--- config.mk ---
export PLATFORM = ihp-sg13g2
export DESIGN_NAME = rgb_gray_reader
export DESIGN_NICKNAME = d
export VERILOG_FILES = /design/src/rtl/gray_pkg.sv /design/src/rtl/gray_byte_fifo.sv /design/src/rtl/rgb_gray_reader.sv
export SDC_FILE = /design/constraint.sdc
export NUM_CORES = 1
export LEC_CHECK = 0
export BUFFER_PORTS_ARGS = -buffer_cell sg13g2_buf_4
export CORE_MARGIN = 24
export CORE_UTILIZATION = 58
export DETAILED_ROUTE_END_ITERATION = 8
export GPL_TIMING_DRIVEN = 0
export PLACE_DENSITY_LB_ADDON = 0.2
export RECOVER_POWER = 50
export SLEW_MARGIN = 20
export SYNTH_ARGS = -nofsm -noshare
export SYNTH_HDL_FRONTEND = slang
export SYNTH_HIERARCHICAL = 1
export SYNTH_SLANG_ARGS = --single-unit
--- constraint.sdc ---
create_clock -name clk -period 3.2 [get_ports clk]
set_clock_uncertainty 0.1 [all_clocks]
set_input_delay 0.16 -clock clk [delete_from_list [all_inputs] [get_ports clk]]
set_output_delay 0.16 -clock clk [all_outputs]
set_load 0.02 [all_outputs]
--- src/rtl/gray_pkg.sv ---
// Shared state encoding, luma coefficients and luma helper for the RGB-to-gray reader.
// GRAY_ROUND_EN selects round-to-nearest luma; otherwise the weighted sum is truncated.
package gray_pkg;

    typedef enum logic [2:0] {
        IDLE  = 3'd0,
        GET_R = 3'd1,
        GET_G = 3'd2,
        GET_B = 3'd3,
        CALC  = 3'd4,
        EMIT  = 3'd5,
        FIN   = 3'd6
    } state_e;

    localparam logic [15:0] COEF_R  = 16'd77;
    localparam logic [15:0] COEF_G  = 16'd150;
    localparam logic [15:0] COEF_B  = 16'd29;
    localparam logic [15:0] ROUND_K = 16'd128;

    // Coefficients sum to 256, so the high byte of the 16-bit sum is the luma and never overflows.
    function automatic logic [7:0] luma(input logic [7:0] r, input logic [7:0] g, input logic [7:0] b);
        logic [15:0] sum;
        sum = COEF_R * {8'd0, r} + COEF_G * {8'd0, g} + COEF_B * {8'd0, b};
`ifdef GRAY_ROUND_EN
        sum = sum + ROUND_K;
`endif
        return sum[15:8];
    endfunction

endpackage

--- src/rtl/gray_byte_fifo.sv ---
// Small first-word-fall-through byte FIFO used as the skid buffer in front of the gray reader.
// Push while full and pop while empty are ignored; simultaneous push and pop keep the count.
module gray_byte_fifo #(
    parameter int DEPTH = 4,
    localparam int AW = $clog2(DEPTH)
) (
    input  logic          clk,
    input  logic          rst_n,
    input  logic          push,
    input  logic          pop,
    input  logic [7:0]    din,
    output logic [7:0]    dout,
    output logic [AW:0]   count,
    output logic          full,
    output logic          empty
);

    logic [7:0]    mem_r [DEPTH];
    logic [AW-1:0] wr_ptr_r;
    logic [AW-1:0] rd_ptr_r;
    logic [AW:0]   count_r;
    logic          do_push_s;
    logic          do_pop_s;

    assign full      = (count_r == (AW+1)'(DEPTH));
    assign empty     = (count_r == '0);
    assign do_push_s = push & ~full;
    assign do_pop_s  = pop & ~empty;
    assign dout      = mem_r[rd_ptr_r];
    assign count     = count_r;

    // Storage array write port.
    always_ff @(posedge clk or negedge rst_n) begin
        if (!rst_n) begin
            for (int i = 0; i < DEPTH; i++) begin
                mem_r[i] <= 8'd0;
            end
        end else if (do_push_s) begin
            mem_r[wr_ptr_r] <= din;
        end
    end

    // Pointers wrap naturally because DEPTH is a power of two.
    always_ff @(posedge clk or negedge rst_n) begin
        if (!rst_n) begin
            wr_ptr_r <= '0;
            rd_ptr_r <= '0;
        end else begin
            if (do_push_s) begin
                wr_ptr_r <= wr_ptr_r + AW'(1);
            end
            if (do_pop_s) begin
                rd_ptr_r <= rd_ptr_r + AW'(1);
            end
        end
    end

    // Occupancy counter.
    always_ff @(posedge clk or negedge rst_n) begin
        if (!rst_n) begin
            count_r <= '0;
        end else begin
            case ({do_push_s, do_pop_s})
                2'b10:   count_r <= count_r + (AW+1)'(1);
                2'b01:   count_r <= count_r - (AW+1)'(1);
                default: count_r <= count_r;
            endcase
        end
    end

endmodule

--- src/rtl/rgb_gray_reader.sv ---
// Consumes R,G,B bytes from the frame store, throttles it with pause, and emits one luma pixel per triplet.
// Build option GRAY_ROUND_EN (see gray_pkg) switches the luma from truncation to round-to-nearest.
module rgb_gray_reader
    import gray_pkg::*;
#(
    parameter int N            = 5,
    parameter int M            = 5,
    parameter int FIFO_DEPTH   = 4,
    parameter int PAUSE_THRESH = 2
) (
    input  logic       clk,
    input  logic       rst_n,
    input  logic       start,
    input  logic [7:0] pix_in,
    input  logic       pix_valid,
    output logic       pause,
    output logic [7:0] gray_out,
    output logic       gray_valid,
    input  logic       gray_ready,
    output logic       busy,
    output logic       done,
    output logic       ovf_err
);

    localparam int NPIX = N * M;
    localparam int PCW  = $clog2(NPIX + 1);
    localparam int CW   = $clog2(FIFO_DEPTH) + 1;

    state_e         state_r;
    state_e         state_nx;
    logic [7:0]     r_r;
    logic [7:0]     g_r;
    logic [7:0]     b_r;
    logic [7:0]     gray_r;
    logic           gray_valid_r;
    logic           busy_r;
    logic           done_r;
    logic           ovf_r;
    logic [PCW-1:0] pix_cnt_r;
    logic           last_pix_s;
    logic           fifo_push_s;
    logic           fifo_pop_s;
    logic [7:0]     fifo_dout_s;
    logic [CW-1:0]  fifo_count_s;
    logic           fifo_full_s;
    logic           fifo_empty_s;

    // Bytes are accepted in every state, including IDLE and while pause is high.
    assign fifo_push_s = pix_valid & ~fifo_full_s;
    assign last_pix_s  = (pix_cnt_r == PCW'(NPIX - 1));

    gray_byte_fifo #(
        .DEPTH (FIFO_DEPTH)
    ) u_fifo (
        .clk   (clk),
        .rst_n (rst_n),
        .push  (fifo_push_s),
        .pop   (fifo_pop_s),
        .din   (pix_in),
        .dout  (fifo_dout_s),
        .count (fifo_count_s),
        .full  (fifo_full_s),
        .empty (fifo_empty_s)
    );

    // The store reacts one cycle late, so pause must come straight from the registered count.
    assign pause      = (state_r != IDLE) && (fifo_count_s >= CW'(PAUSE_THRESH));
    assign gray_out   = gray_r;
    assign gray_valid = gray_valid_r;
    assign busy       = busy_r;
    assign done       = done_r;
    assign ovf_err    = ovf_r;

    // State register.
    always_ff @(posedge clk or negedge rst_n) begin
        if (!rst_n) begin
            state_r <= IDLE;
        end else begin
            state_r <= state_nx;
        end
    end

    // Next-state and FIFO pop decode.
    always_comb begin
        state_nx   = state_r;
        fifo_pop_s = 1'b0;
        case (state_r)
            IDLE: begin
                if (start) state_nx = GET_R;
                else       state_nx = IDLE;
            end
            GET_R: begin
                if (!fifo_empty_s) begin
                    fifo_pop_s = 1'b1;
                    state_nx   = GET_G;
                end else begin
                    state_nx   = GET_R;
                end
            end
            GET_G: begin
                if (!fifo_empty_s) begin
                    fifo_pop_s = 1'b1;
                    state_nx   = GET_B;
                end else begin
                    state_nx   = GET_G;
                end
            end
            GET_B: begin
                if (!fifo_empty_s) begin
                    fifo_pop_s = 1'b1;
                    state_nx   = CALC;
                end else begin
                    state_nx   = GET_B;
                end
            end
            CALC: state_nx = EMIT;
            EMIT: begin
                if (gray_ready) state_nx = last_pix_s ? FIN : GET_R;
                else            state_nx = EMIT;
            end
            FIN:     state_nx = IDLE;
            default: state_nx = IDLE;
        endcase
    end

    // Colour capture, luma computation, output handshake and pixel counting.
    always_ff @(posedge clk or negedge rst_n) begin
        if (!rst_n) begin
            r_r          <= 8'd0;
            g_r          <= 8'd0;
            b_r          <= 8'd0;
            gray_r       <= 8'd0;
            gray_valid_r <= 1'b0;
            pix_cnt_r    <= '0;
        end else begin
            case (state_r)
                IDLE: begin
                    if (start) pix_cnt_r <= '0;
                end
                GET_R: begin
                    if (fifo_pop_s) r_r <= fifo_dout_s;
                end
                GET_G: begin
                    if (fifo_pop_s) g_r <= fifo_dout_s;
                end
                GET_B: begin
                    if (fifo_pop_s) b_r <= fifo_dout_s;
                end
                CALC: begin
                    gray_r       <= luma(r_r, g_r, b_r);
                    gray_valid_r <= 1'b1;
                end
                EMIT: begin
                    if (gray_ready) begin
                        gray_valid_r <= 1'b0;
                        pix_cnt_r    <= pix_cnt_r + PCW'(1);
                    end
                end
                FIN:     pix_cnt_r <= '0;
                default: pix_cnt_r <= pix_cnt_r;
            endcase
        end
    end

    // Status flags; a dropped byte wins over a simultaneous clearing start.
    always_ff @(posedge clk or negedge rst_n) begin
        if (!rst_n) begin
            busy_r <= 1'b0;
            done_r <= 1'b0;
            ovf_r  <= 1'b0;
        end else begin
            busy_r <= (state_nx != IDLE);
            done_r <= (state_nx == FIN);
            if (pix_valid && fifo_full_s) begin
                ovf_r <= 1'b1;
            end else if ((state_r == IDLE) && start) begin
                ovf_r <= 1'b0;
            end
        end
    end

endmodule

--- ihp-sg13g2_excerpts/config.mk ---
# Excerpt of ihp-sg13g2/config.mk
# A value set with ?= is a default, which the design's own settings replace.
export DONT_USE_CELLS += \
sg13g2_lgcp_1 \
sg13g2_sighold \
sg13g2_slgcp_1 \
sg13g2_dfrbp_2
export IO_PLACER_V ?= Metal2
export IO_PLACER_H ?= Metal3
export MIN_ROUTING_LAYER    ?= Metal2
export MAX_ROUTING_LAYER    ?= Metal5
--- ihp-sg13g2_excerpts/tech.lef ---
# Excerpt of ihp-sg13g2/lef/sg13g2_tech.lef
LAYER Metal2
  TYPE ROUTING ;
  DIRECTION VERTICAL ;
  PITCH 0.48 ;
  WIDTH 0.20 ;
END Metal2
LAYER Metal3
  TYPE ROUTING ;
  DIRECTION HORIZONTAL ;
  PITCH 0.42 ;
  WIDTH 0.20 ;
END Metal3
LAYER Metal4
  TYPE ROUTING ;
  DIRECTION VERTICAL ;
  PITCH 0.48 ;
  WIDTH 0.20 ;
END Metal4
LAYER Metal5
  TYPE ROUTING ;
  DIRECTION HORIZONTAL ;
  PITCH 0.42 ;
  WIDTH 0.20 ;
END Metal5
# Excerpt of ihp-sg13g2/lef/sg13g2_stdcell.lef
SITE CoreSite
  CLASS CORE ;
  SIZE 0.48 BY 3.78 ;
END CoreSite
--- ihp-sg13g2_excerpts/setRC.tcl ---
# Excerpt of ihp-sg13g2/setRC.tcl
# Resistance in kohm and capacitance in pF, per um of wire. Final timing uses extracted values instead.
set_layer_rc -layer Metal2 -resistance 2.53519E-03 -capacitance 1.69121E-04
set_layer_rc -layer Metal3 -resistance 1.54329E-03 -capacitance 1.82832E-04
set_layer_rc -layer Metal4 -resistance 6.31424E-04 -capacitance 1.66454E-04
set_layer_rc -layer Metal5 -resistance 6.84051E-04 -capacitance 8.57431E-05
set_wire_rc -signal -resistance 2.07259E-03 -capacitance 1.73072E-04
set_wire_rc -clock -resistance 2.48603E-03 -capacitance 1.44812E-04
--- ihp-sg13g2_excerpts/cells.lib ---
/* Excerpt of the cell library that the flow read, with its values unchanged. Cells: for some kinds
   of gate, the type with the most total area after synthesis of run 1. Some cells of the worst
   setup path after layout of run 1 are included. Some of that path's arcs have their delay table,
   with only the index points near the path's slews and loads. Where several tables fit an arc's
   edges, the slowest sets its delay; tables that set no delay on this path are left out. Everything
   else is left out. */
/* ihp-sg13g2/lib/sg13g2_stdcell_typ_1p20V_25C.lib */
library (sg13g2_stdcell_typ_1p20V_25C) {
  delay_model : table_lookup;
  capacitive_load_unit (1,pf);
  leakage_power_unit : "1pW";
  time_unit : "1ns";
  voltage_unit : "1V";
  nom_temperature : 25;
  nom_voltage : 1.2;
  operating_conditions (sg13g2_stdcell_typ_1p20V_25C) {
    process : 1;
    temperature : 25;
    voltage : 1.2;
  }
  lu_table_template (TIMING_DELAY_7x7ds1) {
    variable_1 : input_net_transition;
    variable_2 : total_output_net_capacitance;
  }
  cell (sg13g2_a21oi_2) {
    area : 14.5152;
    pin (Y) {
      direction : "output";
      function : "!((A1*A2)+B1)";
      timing () {
        related_pin : "B1";
        timing_sense : negative_unate;
        timing_type : combinational;
        when : "(A1 * !A2)";
        cell_rise (TIMING_DELAY_7x7ds1) {
          index_1 ("0.0186, 0.0966, 0.174");
          index_2 ("0.001, 0.0468");
          values ( \
            "0.0401992, 0.177198", \
            "0.0660543, 0.212434", \
            "0.0811689, 0.246335" \
          );
        }
      }
    }
    pin (A1) {
      direction : "input";
      capacitance : 0.00581304;
      rise_capacitance : 0.00575811;
      fall_capacitance : 0.00586796;
    }
    pin (A2) {
      direction : "input";
      capacitance : 0.00608028;
      rise_capacitance : 0.00617136;
      fall_capacitance : 0.0059892;
    }
    pin (B1) {
      direction : "input";
      capacitance : 0.00564011;
      rise_capacitance : 0.00578165;
      fall_capacitance : 0.00549856;
    }
  }
  cell (sg13g2_and2_1) {
    area : 9.072;
    pin (X) {
      direction : "output";
      function : "(A*B)";
      timing () {
        related_pin : "A";
        timing_sense : positive_unate;
        timing_type : combinational;
        cell_rise (TIMING_DELAY_7x7ds1) {
          index_1 ("0.0966, 0.174");
          index_2 ("0.001, 0.0234");
          values ( \
            "0.0984872, 0.168245", \
            "0.119611, 0.190195" \
          );
        }
      }
    }
    pin (A) {
      direction : "input";
      capacitance : 0.00254256;
      rise_capacitance : 0.00254437;
      fall_capacitance : 0.00254074;
    }
    pin (B) {
      direction : "input";
      capacitance : 0.00253612;
      rise_capacitance : 0.0025895;
      fall_capacitance : 0.00248274;
    }
  }
  cell (sg13g2_buf_16) {
    area : 45.36;
    pin (X) {
      direction : "output";
      function : "A";
      timing () {
        related_pin : "A";
        timing_sense : positive_unate;
        timing_type : combinational;
        cell_fall (TIMING_DELAY_7x7ds1) {
          index_1 ("0.0186, 0.0966, 0.174");
          index_2 ("0.001, 0.3744");
          values ( \
            "0.0631229, 0.12956", \
            "0.100157, 0.167888", \
            "0.124746, 0.194519" \
          );
        }
      }
    }
    pin (A) {
      direction : "input";
      capacitance : 0.0170499;
      rise_capacitance : 0.0173358;
      fall_capacitance : 0.016764;
    }
  }
  cell (sg13g2_dfrbpq_1) {
    area : 48.9888;
    cell_leakage_power : 510.516;
    pin (Q) {
      direction : "output";
      function : "IQ";
    }
    pin (CLK) {
      direction : "input";
      capacitance : 0.00276968;
      rise_capacitance : 0.00296935;
      fall_capacitance : 0.00253673;
    }
    pin (D) {
      direction : "input";
      capacitance : 0.00141962;
      rise_capacitance : 0.00140953;
      fall_capacitance : 0.00142972;
    }
    pin (RESET_B) {
      direction : "input";
      capacitance : 0.00508666;
      rise_capacitance : 0.00509659;
      fall_capacitance : 0.00507838;
    }
    ff (IQ,IQN) {
      clear : "RESET_B'";
      clocked_on : "CLK";
      next_state : "D";
    }
  }
  cell (sg13g2_mux2_1) {
    area : 18.144;
    cell_leakage_power : 246.339;
    pin (X) {
      direction : "output";
      function : "(!S*A0)+(S*A1)";
    }
    pin (A0) {
      direction : "input";
      capacitance : 0.00278055;
      rise_capacitance : 0.00282301;
      fall_capacitance : 0.00273808;
    }
    pin (A1) {
      direction : "input";
      capacitance : 0.00288461;
      rise_capacitance : 0.0029269;
      fall_capacitance : 0.00284232;
    }
    pin (S) {
      direction : "input";
      capacitance : 0.00505031;
      rise_capacitance : 0.00509659;
      fall_capacitance : 0.00500403;
    }
  }
  cell (sg13g2_nand2_1) {
    area : 7.2576;
    cell_leakage_power : 81.2456;
    pin (Y) {
      direction : "output";
      function : "!(A*B)";
    }
    pin (A) {
      direction : "input";
      capacitance : 0.00288593;
      rise_capacitance : 0.00292764;
      fall_capacitance : 0.00284422;
    }
    pin (B) {
      direction : "input";
      capacitance : 0.00297812;
      rise_capacitance : 0.00309603;
      fall_capacitance : 0.0028602;
    }
  }
  cell (sg13g2_o21ai_1) {
    area : 9.072;
    cell_leakage_power : 126.64;
    pin (Y) {
      direction : "output";
      function : "!((A1+A2)*B1)";
    }
    pin (A1) {
      direction : "input";
      capacitance : 0.00337155;
      rise_capacitance : 0.00346418;
      fall_capacitance : 0.00327892;
    }
    pin (A2) {
      direction : "input";
      capacitance : 0.0033406;
      rise_capacitance : 0.00352754;
      fall_capacitance : 0.00315366;
    }
    pin (B1) {
      direction : "input";
      capacitance : 0.00320963;
      rise_capacitance : 0.00329962;
      fall_capacitance : 0.00311964;
    }
  }
  cell (sg13g2_xnor2_1) {
    area : 14.5152;
    cell_leakage_power : 194.767;
    pin (Y) {
      direction : "output";
      function : "!(A^B)";
      timing () {
        related_pin : "B";
        timing_sense : positive_unate;
        timing_type : combinational;
        when : "A";
        cell_rise (TIMING_DELAY_7x7ds1) {
          index_1 ("0.0186, 0.0966");
          index_2 ("0.001, 0.0234, 0.039");
          values ( \
            "0.0680719, 0.134896, 0.177704", \
            "0.100331, 0.168662, 0.211868" \
          );
        }
      }
    }
    pin (A) {
      direction : "input";
      capacitance : 0.00562179;
      rise_capacitance : 0.00565498;
      fall_capacitance : 0.0055886;
    }
    pin (B) {
      direction : "input";
      capacitance : 0.00508831;
      rise_capacitance : 0.00510961;
      fall_capacitance : 0.00506701;
    }
  }
}
* After elaboration in Yosys (flattened, before gate mapping)
Index checks and enable logic that the tools add are counted.
** Word-level totals
- Word-level logic and storage cells :: 92
- Output and inout port bits :: 13
- Flip-flop bits (word level) :: 83
- Input bits :: 13
** Cells by class
- Order comparisons :: 4
- Bitwise gates (word level) :: 7
- $mul :: 3
- Mux-type cells :: 23
- Equal/unequal tests :: 13
- Reductions and logical operators :: 18
- Add/sub/neg operators :: 7
** Operators with widths (count)
- $bwmux W32 :: 1
- $mul A7 B8 Y15 const A :: 2
- $mux W8 :: 3
- $pmux W3 S6 :: 1
- $add A15 B16 Y16 :: 1
- $add A16 B13 Y16 :: 1
- $bmux W8 S2 :: 1
- $demux W8 S2 :: 1
- $eq A3 B3 Y1 const B :: 5
- $pmux W5 S3 :: 1
- $mul A5 B8 Y13 const A :: 1
- $mux W5 :: 2
- $mux W3 :: 3
- $reduce_bool A3 Y1 :: 3
- $reduce_and A2 Y1 :: 4
- $mux W1 :: 7
- $eq A3 B2 Y1 const B :: 2
- $ge A3 B3 Y1 const B :: 2
- $logic_not A3 Y1 :: 2
- $not A2 Y3 :: 2
- $pmux W3 S2 :: 1
- $reduce_bool A2 Y1 :: 3
- $add A5 B1 Y5 const B :: 1
- $eq A5 B5 Y1 const B :: 1
- 16 further kinds :: 24

* Logic depth before layout (Yosys ltp)
Gate-level depths: netlist of run 1.
- Depth after elaboration :: 6
- Depth in mapped cells :: 24
- Depth with buffers taken out :: 17

* By module
The synthesis of run 1 kept the hierarchy.
** Modules (own cells, without submodules)
- rgb_gray_reader :: cells each 996, instances 1, seq. area each 2155.5 µm², area each 11876.3 µm²
- gray_byte_fifo :: cells each 123, instances 1, seq. area each 1910.6 µm², area each 3284.1 µm²

* Least setup slack after synthesis of run 1
Ideal clock, no wire load.
- Path type :: register to register
- From :: register g_r[0]
- To :: register gray_r[5] (netlist: gray_out[5])
- Library setup time :: 0.135 ns
- Buffers on the path :: 3
- Required time :: 2.965 ns
- Cell stages (with the launch flop) :: 21
- Arrival time :: 2.889 ns
- Clock period less this slack :: 3.124 ns
- Path slack :: 0.076 ns
- Cell sequence :: dfrbpq_1 -> buf_16 -> xnor2_1 -> xnor2_1 -> nand2_1 -> xnor2_1 -> buf_4 -> nand3_1 -> and4_1 -> or4_1 -> nor2_1 -> mux2_1 -> nor4_1 -> xnor2_1 -> or3_1 -> and2_1 -> and3_1 -> buf_1 -> o21ai_1 -> nand4_1 -> nor4_2
** Between the ends
- Word-level cells in the longest chain between the ends :: 3
** Ends and longest elaborated chain
- from (decl) :: RTL line rgb_gray_reader.sv:32 : logic [7:0] g_r;
- from (signal assigned) :: RTL line rgb_gray_reader.sv:144 : if (fifo_pop_s) g_r <= fifo_dout_s;
- $mul A7 B8 Y15 :: RTL line gray_pkg.sv:23 : sum = COEF_R * {8'd0, r} + COEF_G * {8'd0, g} + COEF_B * {8'd0, b};
- $add A15 B16 Y16 :: RTL line gray_pkg.sv:23
- $add A16 B13 Y16 :: RTL line gray_pkg.sv:23
- to (signal assigned) :: RTL line rgb_gray_reader.sv:150 : gray_r <= luma(r_r, g_r, b_r);
- to (decl) :: RTL line rgb_gray_reader.sv:34 : logic [7:0] gray_r;
Every way passes these cells.
A chain may end at the register's enable or synchronous reset.

* Final worst setup path of run 1
- From :: register g_r[0]
- To :: register gray_r[7] (netlist: gray_out[7])
The elaborated chain is that of the path after synthesis.

* Cells and area after synthesis of run 1, for the excerpt's cell types
** Instances and area
- dfrbpq_1 :: count 83, area of all instances 4066.1 µm²
- xnor2_1 :: count 107, area of all instances 1553.1 µm²
- mux2_1 :: count 70, area of all instances 1270.1 µm²
- o21ai_1 :: count 106, area of all instances 961.6 µm²
- nand2_1 :: count 97, area of all instances 704.0 µm²
- and2_1 :: count 28, area of all instances 254.0 µm²
- buf_16 :: count 2, area of all instances 90.7 µm²
- a21oi_2 :: count 4, area of all instances 58.1 µm²
- types not in the excerpt (29) :: count 622, area of all instances 6202.7 µm²
- total :: count 1119, area of all instances 15160.4 µm²

* Cell delays on the worst setup path of the routed design of run 1
Extracted parasitics: loads include the wires, and delays are computed at the effective capacitance, not at the whole load.
** Start of the path
- Path type :: register to register
- Clock arrival at the launching flip-flop :: 0.2967 ns
** Arcs
- dfrbpq_2 :: timing arc CLK->Q, edge in and out rise->fall, input wire delay 0.0000 ns, input slew 0.0292 ns, fanout 2, load 0.0242 pF, arc delay 0.2032 ns, arrival at the output 0.4999 ns
- buf_16 :: timing arc A->X, edge in and out fall->fall, input wire delay 0.0004 ns, input slew 0.0496 ns, fanout 5, load 0.0235 pF, arc delay 0.0818 ns, arrival at the output 0.5821 ns
- xnor2_1 :: timing arc B->Y, edge in and out fall->fall, input wire delay 0.0003 ns, input slew 0.0214 ns, fanout 4, load 0.0277 pF, arc delay 0.1816 ns, arrival at the output 0.7640 ns
- buf_2 :: timing arc A->X, edge in and out fall->fall, input wire delay 0.0004 ns, input slew 0.1735 ns, fanout 3, load 0.0176 pF, arc delay 0.1443 ns, arrival at the output 0.9086 ns
- o21ai_1 :: timing arc A2->Y, edge in and out fall->rise, input wire delay 0.0004 ns, input slew 0.0433 ns, fanout 1, load 0.0095 pF, arc delay 0.1283 ns, arrival at the output 1.0373 ns
- nand4_1 :: timing arc A->Y, edge in and out rise->fall, input wire delay 0.0002 ns, input slew 0.1264 ns, fanout 2, load 0.0104 pF, arc delay 0.1704 ns, arrival at the output 1.2078 ns
- a21o_2 :: timing arc A1->X, edge in and out fall->fall, input wire delay 0.0002 ns, input slew 0.1544 ns, fanout 3, load 0.0163 pF, arc delay 0.1898 ns, arrival at the output 1.3978 ns
- buf_1 :: timing arc A->X, edge in and out fall->fall, input wire delay 0.0003 ns, input slew 0.0493 ns, fanout 1, load 0.0064 pF, arc delay 0.0789 ns, arrival at the output 1.4770 ns
- a21oi_2 :: timing arc B1->Y, edge in and out fall->rise, input wire delay 0.0001 ns, input slew 0.0297 ns, fanout 5, load 0.0257 pF, arc delay 0.1184 ns, arrival at the output 1.5954 ns
- a21oi_2 :: timing arc B1->Y, edge in and out rise->fall, input wire delay 0.0002 ns, input slew 0.1280 ns, fanout 2, load 0.0133 pF, arc delay 0.0678 ns, arrival at the output 1.6634 ns
- xnor2_1 :: timing arc A->Y, edge in and out fall->rise, input wire delay 0.0002 ns, input slew 0.0586 ns, fanout 2, load 0.0076 pF, arc delay 0.1080 ns, arrival at the output 1.7716 ns
- buf_1 :: timing arc A->X, edge in and out rise->rise, input wire delay 0.0001 ns, input slew 0.0966 ns, fanout 1, load 0.0072 pF, arc delay 0.1011 ns, arrival at the output 1.8728 ns
- [2 not listed]
- buf_8 :: timing arc A->X, edge in and out rise->rise, input wire delay 0.0002 ns, input slew 0.0343 ns, fanout 8, load 0.0410 pF, arc delay 0.0791 ns, arrival at the output 2.1588 ns
- mux2_1 :: timing arc S->X, edge in and out rise->fall, input wire delay 0.0003 ns, input slew 0.0331 ns, fanout 1, load 0.0042 pF, arc delay 0.1544 ns, arrival at the output 2.3135 ns
- a221oi_1 :: timing arc A1->Y, edge in and out fall->rise, input wire delay 0.0000 ns, input slew 0.0389 ns, fanout 1, load 0.0048 pF, arc delay 0.1481 ns, arrival at the output 2.4616 ns
- buf_2 :: timing arc A->X, edge in and out rise->rise, input wire delay 0.0000 ns, input slew 0.1298 ns, fanout 4, load 0.0199 pF, arc delay 0.1334 ns, arrival at the output 2.5951 ns
- xnor2_1 :: timing arc B->Y, edge in and out rise->rise, input wire delay 0.0002 ns, input slew 0.0535 ns, fanout 1, load 0.0071 pF, arc delay 0.1009 ns, arrival at the output 2.6962 ns
- xnor2_1 :: timing arc A->Y, edge in and out rise->rise, input wire delay 0.0001 ns, input slew 0.0898 ns, fanout 2, load 0.0065 pF, arc delay 0.1181 ns, arrival at the output 2.8143 ns
- and2_1 :: timing arc A->X, edge in and out rise->rise, input wire delay 0.0000 ns, input slew 0.0988 ns, fanout 2, load 0.0073 pF, arc delay 0.1187 ns, arrival at the output 2.9330 ns
- nand3_1 :: timing arc A->Y, edge in and out rise->fall, input wire delay 0.0000 ns, input slew 0.0436 ns, fanout 1, load 0.0051 pF, arc delay 0.0776 ns, arrival at the output 3.0107 ns
- buf_4 :: timing arc A->X, edge in and out fall->fall, input wire delay 0.0000 ns, input slew 0.0725 ns, fanout 6, load 0.0288 pF, arc delay 0.1076 ns, arrival at the output 3.1184 ns
- a22oi_1 :: timing arc A2->Y, edge in and out fall->rise, input wire delay 0.0004 ns, input slew 0.0368 ns, fanout 3, load 0.0160 pF, arc delay 0.1566 ns, arrival at the output 3.2753 ns
- o21ai_1 :: timing arc A1->Y, edge in and out rise->fall, input wire delay 0.0003 ns, input slew 0.1682 ns, fanout 1, load 0.0040 pF, arc delay 0.1041 ns, arrival at the output 3.3797 ns
- a22oi_1 :: timing arc B1->Y, edge in and out fall->rise, input wire delay 0.0000 ns, input slew 0.0591 ns, fanout 1, load 0.0046 pF, arc delay 0.0947 ns, arrival at the output 3.4745 ns
** End of the path
- Arrival time :: 3.4745 ns
- Required time :: 3.2689 ns
- Path slack :: -0.2056 ns

==> results of run 1 <==
worst max path at each step:
stage                      start     endpoint  slack, ns  cells after the start
after CTS                 g_r[0]  gray_out[5]      -0.03                     23
after detailed placement  g_r[0]  gray_out[6]      -0.84                     23
after floorplan           g_r[0]  gray_out[5]       0.08                     20
final                     g_r[0]  gray_out[7]      -0.21                     25
after global placement    g_r[0]  gray_out[5]      -0.33                     20
after global routing      g_r[0]  gray_out[7]      -0.36                     25
tightest hold or removal path, stage by stage:
cell and delay (ns):
sg13g2_buf_4 0.06, sg13g2_nand2_1 0.08, sg13g2_o21ai_1 0.07, sg13g2_nand2_1 0.04
metrics by stage:
step / instance area (um2) / std cells / worst slack, ns / hold WS, ns / TNS [ns]
global route: 18500 / 1399 / -0.363 / 0.0256 / -1.82
finish: 18500 / 1399 / -0.206 / 0.0589 / -0.886
floorplan: 15200 / 1119 / 0.0758 / 0.157 / 0
CTS: 18400 / 1374 / -0.0304 / 0.0384 / -0.0304
detailed placement: 16000 / 1213 / -0.843 / 0.178 / -4.98
global placement: 15500 / 1144 / -0.328 / 0.175 / -1.42
metal layers:
layer | up-vias | GRT usage (%)
Metal1 | 4488 | -
Metal2 | 4155 | 26.8
Metal3 | 450 | 14.8
Metal4 | 8 | 1.15
Metal5 | - | 0
layout by cell type, fill, tap and decap left out, types with 39 or more instances in the layout:
cell and n:
sg13g2_buf_1 249, sg13g2_xnor2_1 107, sg13g2_o21ai_1 106, sg13g2_nand2_1 92, sg13g2_nor2_1 88, sg13g2_dfrbpq_1 77
sg13g2_mux2_1 70, sg13g2_a21oi_1 62, sg13g2_inv_1 53, sg13g2_nand3_1 46, sg13g2_buf_2 39
kinds of logic after synthesis:
logic type | count (synthesis) | share of synthesized area [%]
AO/OA/AOI/OAI | 255 | 17.2
XOR/XNOR | 138 | 13.2
buffers and inverters | 136 | 7.16
flip-flops | 83 | 26.8
multiplexers | 78 | 10.4
AND/OR/NAND/NOR | 429 | 25.2
final cells by class:
class | instances | area (um2)
repair buffers | 260 | 2450
flip-flops and latches | 83 | 4080
inverters | 42 | 236
plain buffers | 84 | 795
multi-input cells | 900 | 10200
clock buffers | 17 | 749
fillers | 1194 | 7070
clock inverters | 13 | 70.8
flip-flops by register name, indices dropped and copies added, names as in the netlist, 2 cells and up:
name and flops:
pix_cnt_r 5, r_r 8, b_r 8, g_r 8
u_fifo/wr_ptr_r 2, gray_out 8, state_r 3, u_fifo/rd_ptr_r 2
u_fifo/mem_r 32, u_fifo/count 3
repair_timing:
item,in CTS,in global routing
setup buffers,129,30
hold buffers,11,0
endpoints found under the hold margin,34,0
setup endpoints to repair,8,6
cloned,0,0
pin swaps,74,52
gates resized for setup,91,23
==> reports/qor_table.md, run 1 <==
| Group | Item | Value |
|:---|:---|:---|
| run status | Result of the run | finished, violations left |
| run status | Violated checks | max-fanout violations, negative setup slack |
| drt | Detailed-route vias per instance | 6.51 |
| drt | Wire length on Metal4 | 3170 um |
| drt | Number of detailed-routing iterations run before antenna repair | 5 |
| min path | Worst Hold Path EP | gray_valid |
| cts | Worst-Skew Late Latency | 0.30 ns |
| drt | Detailed-route wire length per cell | 25.0 um |
| drt | Metal3 routed wirelength | 14000 um |
| place | Count of buffers from port buffering | 25 |
| synthesis | Synth top cells by count | sg13g2_xnor2_1, sg13g2_o21ai_1, sg13g2_nand2_1, sg13g2_nor2_1, sg13g2_dfrbpq_1 |
| worst setup path | Startpoint of the worst-slack reg-to-reg timing path | g_r[0] |
| sta | Number of hold violations in the final report | 0 |
| floorplanning | Starting Density | 59.2% |
| min path | Type of the worst min-delay path | in -> reg |
| floorplanning | Overall die area | 0.0440 mm2 |
| floorplanning | Standard-cell row count | 42 |
| global route | Antenna violations before repair | 0 |
| finish | Share of final-layout standard cells stronger than drive strength 1 | 10.8% |
| min path | Cell depth of the worst hold path | 4 |
| sta | Minimum period implied by the final worst setup slack | 3.41 ns |
| floorplanning | Core Box Area | 0.0256 mm2 |
| worst setup path | Highest net fanout along the worst path | 8 |
| cts | Num CTS Buffers | 17 |
| worst setup path | CP endpoint kind | flop |
| worst setup path | Critical Path Max Stage Delay | 0.20 ns |
| worst setup path | Cell type with the highest occurrence count on the critical path | sg13g2_xnor2_1 |
| synthesis | Number of distinct library cells after synthesis | 37 |
| drt | Final ANT Viol Nets | 0 |
| cts | Clock H-tree levels | 4 |
| worst setup path | Data required time of the critical path | 3.27 ns |
| cts | Clock transition at the register clock pins on the worst setup and hold paths after CTS | 0.03 ns |
| sta | Max_slew headroom | 76.2% |
| drt | DRC errors left | 0 |
| sta | Final count of pins violating max slew | 0 |
| min path | Startpoint of the most critical hold path | gray_ready |
| worst setup path | Critical path's top delay family | compound AO/OA/AOI/OAI gates |
| finish | Area added between synthesis and finish | 22.2% |
| job | Count of maximum capacitance violations | 0 |
| place | Placer Congestion | 0.493 |
| global route | Pin count of the biggest net entering global routing | 17 |
| finish | Antenna diode count | 0 |
| floorplanning | Tap Count | 0 |
| sta | Number of max-fanout violations in the final report | 1 |
| worst setup path | Slack of the worst reg-to-reg path | -0.21 ns |
| worst setup path | R2R Path End | gray_out[7] |
| global route | Overall track demand over capacity in global routing | 10.3% |
| cts | Maximum clock path buffer count | 2 |
| sta | Number of setup violations in the final report | 6 |
| sta | Unrepaired setup endpoints after global routing | yes |
| worst setup path | Critical Path AT | 3.47 ns |
| worst setup path | CP max-delay cell | sg13g2_dfrbpq_2 |
| worst setup path | Worst reg-to-reg path cell count | 25 |
| drt | Detailed-route via count | 9101 |
| finish | End-of-flow core utilization | 72.4% |
| synthesis | Area share of the largest cell type after synthesis | 26.8% |
| sta | Transition time of the tightest slew-check pin | 0.596 ns |
| drt | DRT Metal2 WL | 17900 um |
| cts | CTS tree | done |
| drt | Total wire length | 35000 um |
| sta | Final critical-path setup slack | -0.206 ns |
| sta | Achievable clock frequency | 0.294 GHz |
| synthesis | Post-Synthesis Net Count | 1132 |
| global route | Vias in the first global route | 8534 |
| synthesis | Most instantiated flip-flop cell in the synthesis netlist | sg13g2_dfrbpq_1 |
| synthesis | Gate Count Post-Synth | 1119 |
| global route | First-pass GRT wire length | 55000 um |
| global route | Remaining Overflow, GRT | 0 |
| synthesis | Post-synthesis register bit count | 83 |
| worst setup path | Number of buffers and inverters on the critical path | 8 |
| synthesis | Top cells by area in the synthesized netlist | sg13g2_dfrbpq_1, sg13g2_xnor2_1, sg13g2_mux2_1 |
| floorplanning | Die Width | 210 um |
| cts | # clock sinks | 83 |
| cts | CTS Root Cell | sg13g2_buf_8 |
| synthesis | Share of synthesized area occupied by flip-flops and latches | 26.8% |
| synthesis | Yosys synthesis warning count | 4 |
| floorplanning | I/O pin count | 26 |
| worst setup path | Worst setup path class | reg -> reg |
| synthesis | Post-synthesis cell area | 0.0152 mm2 |
| place | Post-detail-place hpwl | 23800 um |
| finish | Total Nets Final | 1401 |
| drt | Number of DRC markers in iteration 0 | 691 |
| drt | Top layer in use | Metal5 |
| sta | Fin crit share | 106% |
| synthesis | Post-synthesis cell type with the largest combined area | sg13g2_dfrbpq_1 |
| worst setup path | Startpoint type of the worst setup path | flop |
| synthesis | Most common cell in the synthesized netlist | sg13g2_xnor2_1 |
| floorplanning | Die span in y | 210 um |
| synthesis | Syn Area/Cell | 13.5 um2 |
Power of run 1 is left out: the tool's default activity adds up to more than one toggle a clock period on the data nets, which glitch-free logic cannot reach.
==> run 2: changes to the inputs <==
--- a/config.mk
+++ b/config.mk
@@ -7,7 +7,7 @@
 export LEC_CHECK = 0
 export BUFFER_PORTS_ARGS = -buffer_cell sg13g2_buf_4
 export CORE_MARGIN = 24
-export CORE_UTILIZATION = 58
+export CORE_UTILIZATION = 40
 export DETAILED_ROUTE_END_ITERATION = 8
 export GPL_TIMING_DRIVEN = 0
 export PLACE_DENSITY_LB_ADDON = 0.2
==> run 2 against run 1 <==
Net effect: global-route usage down 2.7 points; flip-flop and latch count unchanged; worst hold slack worse by 0.016 ns; critical endpoint is now gray_out[5]; critical path type unchanged; clock-buffer cell count unchanged; routed wire length down 2.0%; die area up 34%; the flow still finishes with violations (max-fanout violations, negative setup slack).
==> reports/qor_table.md, run 2 (same netlist as run 1, synthesis figures left out) <==
| Group | Item | Value |
|:---|:---|:---|
| run status | Result of the run | finished, violations left |
| run status | Violated checks | max-fanout violations, negative setup slack |
| worst setup path | Critical Path Max Stage Delay | 0.24 ns |
| sta | Number of hold violations in the final report | 0 |
| drt | Detailed-route via count | 8847 |
| floorplanning | I/O pin count | 26 |
| cts | CTS Root Cell | sg13g2_buf_8 |
| sta | Minimum period implied by the final worst setup slack | 3.33 ns |
| cts | CTS tree | done |
| finish | Share of final-layout standard cells stronger than drive strength 1 | 10.7% |
| cts | # clock sinks | 83 |
| finish | Total Nets Final | 1422 |
| finish | Most common cell after layout, fill and taps aside | sg13g2_buf_1 |
| worst setup path | CP max-delay cell | sg13g2_a221oi_1 |
| global route | Pin count of the biggest net entering global routing | 17 |
| worst setup path | Slack of the worst reg-to-reg path | -0.13 ns |
| worst setup path | CP endpoint kind | flop |
| finish | Area added between synthesis and finish | 23.5% |
| floorplanning | Core Box Area | 0.0367 mm2 |
| finish | Flip-flop count of the largest register, all copies and words added | 32 |
| finish | Biggest register | u_fifo/mem_r |
| worst setup path | Worst setup path class | reg -> reg |
| cts | Worst-Skew Late Latency | 0.30 ns |
| place | Placed cells | 1215 |
| floorplanning | Die span in y | 243 um |
| cts | Clock transition at the register clock pins on the worst setup and hold paths after CTS | 0.03 ns |
| drt | Detailed-route wire length per cell | 24.2 um |
| global route | Remaining Overflow, GRT | 0 |
| finish | Antenna diode count | 0 |
| place | Count of buffers from port buffering | 25 |
| cts | Maximum clock path buffer count | 2 |
| worst setup path | Critical Path AT | 3.38 ns |
| drt | Final ANT Viol Nets | 0 |
| cts | Clock H-tree levels | 4 |
| global route | Overall track demand over capacity in global routing | 7.64% |
| sta | Final critical-path setup slack | -0.126 ns |
| finish | Count of filler cells inserted in the layout | 2150 |
| finish | Final Non-Filler Cells | 1420 |
| place | Post-Place Worst Slack | -0.908 ns |
| floorplanning | Standard-cell row count | 50 |
| place | Post-detail-place hpwl | 24900 um |
| job | Count of maximum capacitance violations | 0 |
| min path | Type of the worst min-delay path | in -> reg |
| finish | Top library cells by usage in the layout, fill and taps aside | sg13g2_buf_1, sg13g2_xnor2_1, sg13g2_o21ai_1 |
| floorplanning | Die Width | 243 um |
| drt | Number of detailed-routing iterations run before antenna repair | 4 |
| sta | Max_slew headroom | 77.3% |
| drt | Detailed-route vias per instance | 6.23 |
| sta | Fin crit share | 104% |
| worst setup path | Startpoint type of the worst setup path | flop |
| global route | Vias in the first global route | 8544 |
| floorplanning | Starting Density | 41.3% |
| sta | Achievable clock frequency | 0.301 GHz |
| sta | Number of max-fanout violations in the final report | 1 |
| sta | Final count of pins violating max slew | 0 |
| cts | Num CTS Buffers | 17 |
| sta | Unrepaired setup endpoints after global routing | yes |
| sta | Sum Neg Setup Slack | -0.468 ns |
| place | Placer Congestion | 0.482 |
| global route | First-pass GRT wire length | 53600 um |
| sta | Transition time of the tightest slew-check pin | 0.569 ns |
| floorplanning | Overall die area | 0.0589 mm2 |
| sta | Number of setup violations in the final report | 5 |
| drt | Total wire length | 34300 um |
| worst setup path | Cell type with the highest occurrence count on the critical path | sg13g2_buf_1 |
| drt | DRC errors left | 0 |
| global route | Antenna violations before repair | 0 |
| drt | Number of DRC markers in iteration 0 | 510 |
| floorplanning | Tap Count | 0 |
| worst setup path | Highest net fanout along the worst path | 7 |
| worst setup path | Data required time of the critical path | 3.26 ns |
## run 2: worst max-delay path: cells and delay by family (launching register included)
family                 cells  cell delay (ns)
AND/OR/NAND/NOR            4             0.46
AO/OA/AOI/OAI              7             0.90
flip-flops                 1             0.19
buffers and inverters     10             0.90
XOR/XNOR                   4             0.63
## run 2: cell type report
class	count	area (um2)	share of cell area [%]
Clock buffer	17	749	4.00
Multi-Input combinational cell	900	10200	54.3
Timing Repair Buffer	281	2620	14.0
Clock inverter	13	70.8	0.378
Inverter	42	234	1.25
Buffer	84	804	4.29
Sequential cell	83	4080	21.8
## run 2: layer usage
| layer | wire length (um) | GRT usage, % | up-vias |
|---|---|---|---|
| Metal4 | 2200 | 0.452 | 0 |
| Metal1 | - | - | 4535 |
| Metal2 | 17300 | 18.7 | 3978 |
| Metal3 | 14800 | 12.1 | 334 |
| Metal5 | 0 | 0 | - |
## run 2: final timing paths
| kind | end | startpoint | cells after the start |
|---|---|---|---|
| setup / recovery | gray_out[5] | g_r[1] | 25 |
| hold / removal | state_r[2] | gray_ready | 4 |
| setup reg to reg | gray_out[5] | g_r[1] | 25 |
| hold reg to reg | gray_out[2] | gray_out[2] | 2 |
| max in group asynchronous | u_fifo/mem_r[24] | rst_n | 6 |
| min in group asynchronous | r_r[6] | rst_n | 2 |
## run 2: stage by stage
| stage | utilization, % | hold WS (ns) | cell area (um2) |
|---|---|---|---|
| 2_1_floorplan | - | 0.157 | 15200 |
| 3_3_place_gp | 42.3 | 0.173 | 15500 |
| 3_5_place_dp | 43.7 | 0.177 | 16000 |
| 4_1_cts | 49.9 | 0.0246 | 18300 |
| 5_1_grt | 50.9 | 0.0449 | 18700 |
| 6_report | 50.9 | 0.0426 | 18700 |
## run 2: repair_timing
item                       CTS  global route
hold buffers                11             0
resized for setup           94            25
setup buffers              130            51
hold endpoints to repair    34             0
pin swaps                   75            55
setup endpoints to repair    8             6
Power of run 2 is left out for the same reason.
==> run 3: changes to the inputs <==
--- a/config.mk
+++ b/config.mk
@@ -7,7 +7,7 @@
 export LEC_CHECK = 0
 export BUFFER_PORTS_ARGS = -buffer_cell sg13g2_buf_4
 export CORE_MARGIN = 24
-export CORE_UTILIZATION = 40
+export CORE_UTILIZATION = 29
 export DETAILED_ROUTE_END_ITERATION = 8
 export GPL_TIMING_DRIVEN = 0
 export PLACE_DENSITY_LB_ADDON = 0.2
==> run 3 against run 2 <==
Net effect: the flow still finishes with violations (max-fanout violations, negative setup slack); core utilization down 15 points; non-clock buffer count fell by 27; die area increased by 30%; final area down 1.3%; global-route usage shrank 1.6 points; clock-buffer cell count did not move; final cell count is 1.9% lower; setup slack improved by 0.082 ns; largest cell class unchanged.
==> reports/qor_table.md, run 3 (same netlist as run 1, synthesis figures left out) <==
| Group | Item | Value |
|:---|:---|:---|
| sta | Minimum period implied by the final worst setup slack | 3.24 ns |
| global route | Antenna violations before repair | 0 |
| floorplanning | Core Box Area | 0.0510 mm2 |
| cts | Num CTS Buffers | 17 |
| worst setup path | Data required time of the critical path | 3.27 ns |
| drt | Number of detailed-routing iterations run before antenna repair | 4 |
| drt | Detailed-route wire length per cell | 25.5 um |
| sta | Final count of pins violating max slew | 0 |
| sta | Achievable clock frequency | 0.308 GHz |
| sta | Unrepaired setup endpoints after global routing | yes |
| finish | Sequential cell area | 0.00408 mm2 |
| run status | Result of the run | finished, violations left |
| drt | Final ANT Viol Nets | 0 |
| finish | Flip-flop count of the largest register, all copies and words added | 32 |
| floorplanning | Standard-cell row count | 59 |
| global route | First-pass GRT wire length | 55500 um |
| finish | Area added between synthesis and finish | 21.8% |
| cts | Maximum clock path buffer count | 2 |
| worst setup path | Number of buffers and inverters on the critical path | 5 |
| place | Placer Congestion | 0.466 |
| worst setup path | Startpoint type of the worst setup path | flop |
| worst setup path | Worst setup path class | reg -> reg |
| floorplanning | Starting Density | 29.8% |
| sta | Number of hold violations in the final report | 0 |
| sta | Max_slew headroom | 78.2% |
| finish | Total Nets Final | 1395 |
| sta | Final critical-path setup slack | -0.0436 ns |
| job | Count of maximum capacitance violations | 0 |
| finish | Final non-filler cell area | 0.0185 mm2 |
| sta | Number of setup violations in the final report | 3 |
| global route | Overall track demand over capacity in global routing | 6.06% |
| floorplanning | Overall die area | 0.0765 mm2 |
| worst setup path | Critical Path Max Stage Delay | 0.21 ns |
| drt | Detailed-route vias per instance | 6.08 |
| sta | Fin crit share | 101% |
| global route | Vias in the first global route | 8558 |
| run status | Violated checks | max-fanout violations, negative setup slack |
| cts | Clock H-tree levels | 4 |
| sta | Transition time of the tightest slew-check pin | 0.546 ns |
| min path | Type of the worst min-delay path | in -> reg |
| finish | Count of filler cells inserted in the layout | 3375 |
| cts | CTS tree | done |
| floorplanning | I/O pin count | 26 |
| finish | Share of final-layout standard cells stronger than drive strength 1 | 11.4% |
| cts | CTS Root Cell | sg13g2_buf_8 |
| place | Post-detail-place hpwl | 26300 um |
| floorplanning | Die span in y | 277 um |
| drt | Number of DRC markers in iteration 0 | 406 |
| worst setup path | Highest net fanout along the worst path | 8 |
| cts | # clock sinks | 83 |
| worst setup path | Critical path's top delay family | compound AO/OA/AOI/OAI gates |
| finish | Biggest register | u_fifo/mem_r |
| cts | Clock transition at the register clock pins on the worst setup and hold paths after CTS | 0.03 ns |
| floorplanning | Tap Count | 0 |
| finish | Multi-input combinational cell area | 0.0102 mm2 |
| global route | Remaining Overflow, GRT | 0 |
| drt | DRC errors left | 0 |
| global route | Pin count of the biggest net entering global routing | 17 |
| drt | Total wire length | 35500 um |
| worst setup path | Critical Path AT | 3.31 ns |
| floorplanning | Die Width | 277 um |
| finish | Top library cells by usage in the layout, fill and taps aside | sg13g2_buf_1, sg13g2_xnor2_1, sg13g2_o21ai_1 |
| place | Count of buffers from port buffering | 25 |
| finish | Most common cell after layout, fill and taps aside | sg13g2_buf_1 |
| cts | Worst-Skew Late Latency | 0.30 ns |
| place | Post-placement cell area | 0.0160 mm2 |
| worst setup path | CP endpoint kind | flop |
| drt | Detailed-route via count | 8466 |
| worst setup path | CP max-delay cell | sg13g2_xor2_1 |
| worst setup path | Cell-by-cell listing of the critical path | buf_8 -> buf_16 -> mux2_1 -> a21o_1 -> a221oi_1 -> buf_2 -> buf_8 -> xnor2_1 -> xor2_1 -> buf_1 -> nand2_2 -> a21o_1 -> a221oi_1 -> xor2_1 -> nand2_1 -> and4_2 -> o21ai_1 -> a21oi_2 -> a22oi_1 -> o21ai_1 -> a22oi_1 |
| finish | Antenna diode count | 0 |
| sta | Number of max-fanout violations in the final report | 1 |
run 3: changes by cell type in the layout (fill, tap and decap cells not counted), sizes merged:
| cell | previous run | this run |
|---|---|---|
| buf | 370 | 343 |
run 3: layout make-up:
| class | count | area share [%] |
|---|---|---|
| Timing Repair Buffer | 257 | 13.0 |
| Sequential cell | 83 | 22.1 |
| Clock buffer | 17 | 4.06 |
| Inverter | 42 | 1.28 |
| Buffer | 81 | 4.14 |
| Multi-Input combinational cell | 900 | 55.0 |
| Clock inverter | 13 | 0.383 |
run 3: routing by layer:
metal   track usage (%)  share of wire (%)  routed length (um)  vias to the layer above
Metal1                -                  -                   -                     4485
Metal2             14.2                 51               18100                     3832
Metal3             10.2                 46               16300                      147
Metal4            0.324                3.3                1170                        2
Metal5                0             0.0028                   1                        -
run 3: final timing paths:
check / startpoint / to / slack (ns) / depth (start not counted)
max: g_r[4] / gray_out[7] / -0.04 / 21
min: gray_ready / state_r[2] / 0.03 / 4
max reg2reg: g_r[4] / gray_out[7] / -0.04 / 21
min reg2reg: gray_out[2] / gray_out[2] / 0.18 / 2
max in group asynchronous: rst_n / u_fifo/mem_r[11] / 1.95 / 5
min in group asynchronous: rst_n / gray_out[3] / 0.48 / 3
run 3: metrics by stage:
step           setup slack (ns)  utilization [%]  setup TNS, ns  hold slack, ns  instances
2_1_floorplan            0.0758                -              0           0.157       1119
3_3_place_gp             -0.391             30.5          -1.86           0.175       1144
3_5_place_dp             -0.951             31.5          -5.51           0.179       1214
4_1_cts                 0.00230             35.7              0          0.0145       1356
5_1_grt                  -0.275             36.3          -1.56          0.0163       1393
6_report                -0.0436             36.3         -0.117          0.0345       1393
run 3: what timing repair did:
action                                  4_1_cts  5_1_grt
endpoints found under the hold margin        34        0
setup buffers                               114       42
hold buffers                                 11        0
pin swaps                                    76       61
endpoints found under the setup margin        8        7
resized for setup                            97       26
run 3: tightest hold or removal path, stage by stage:
cell and delay [ns]:
sg13g2_buf_4 0.06, sg13g2_inv_1 0.05, sg13g2_o21ai_1 0.07, sg13g2_nand3_1 0.03
Power of run 3 is left out for the same reason.
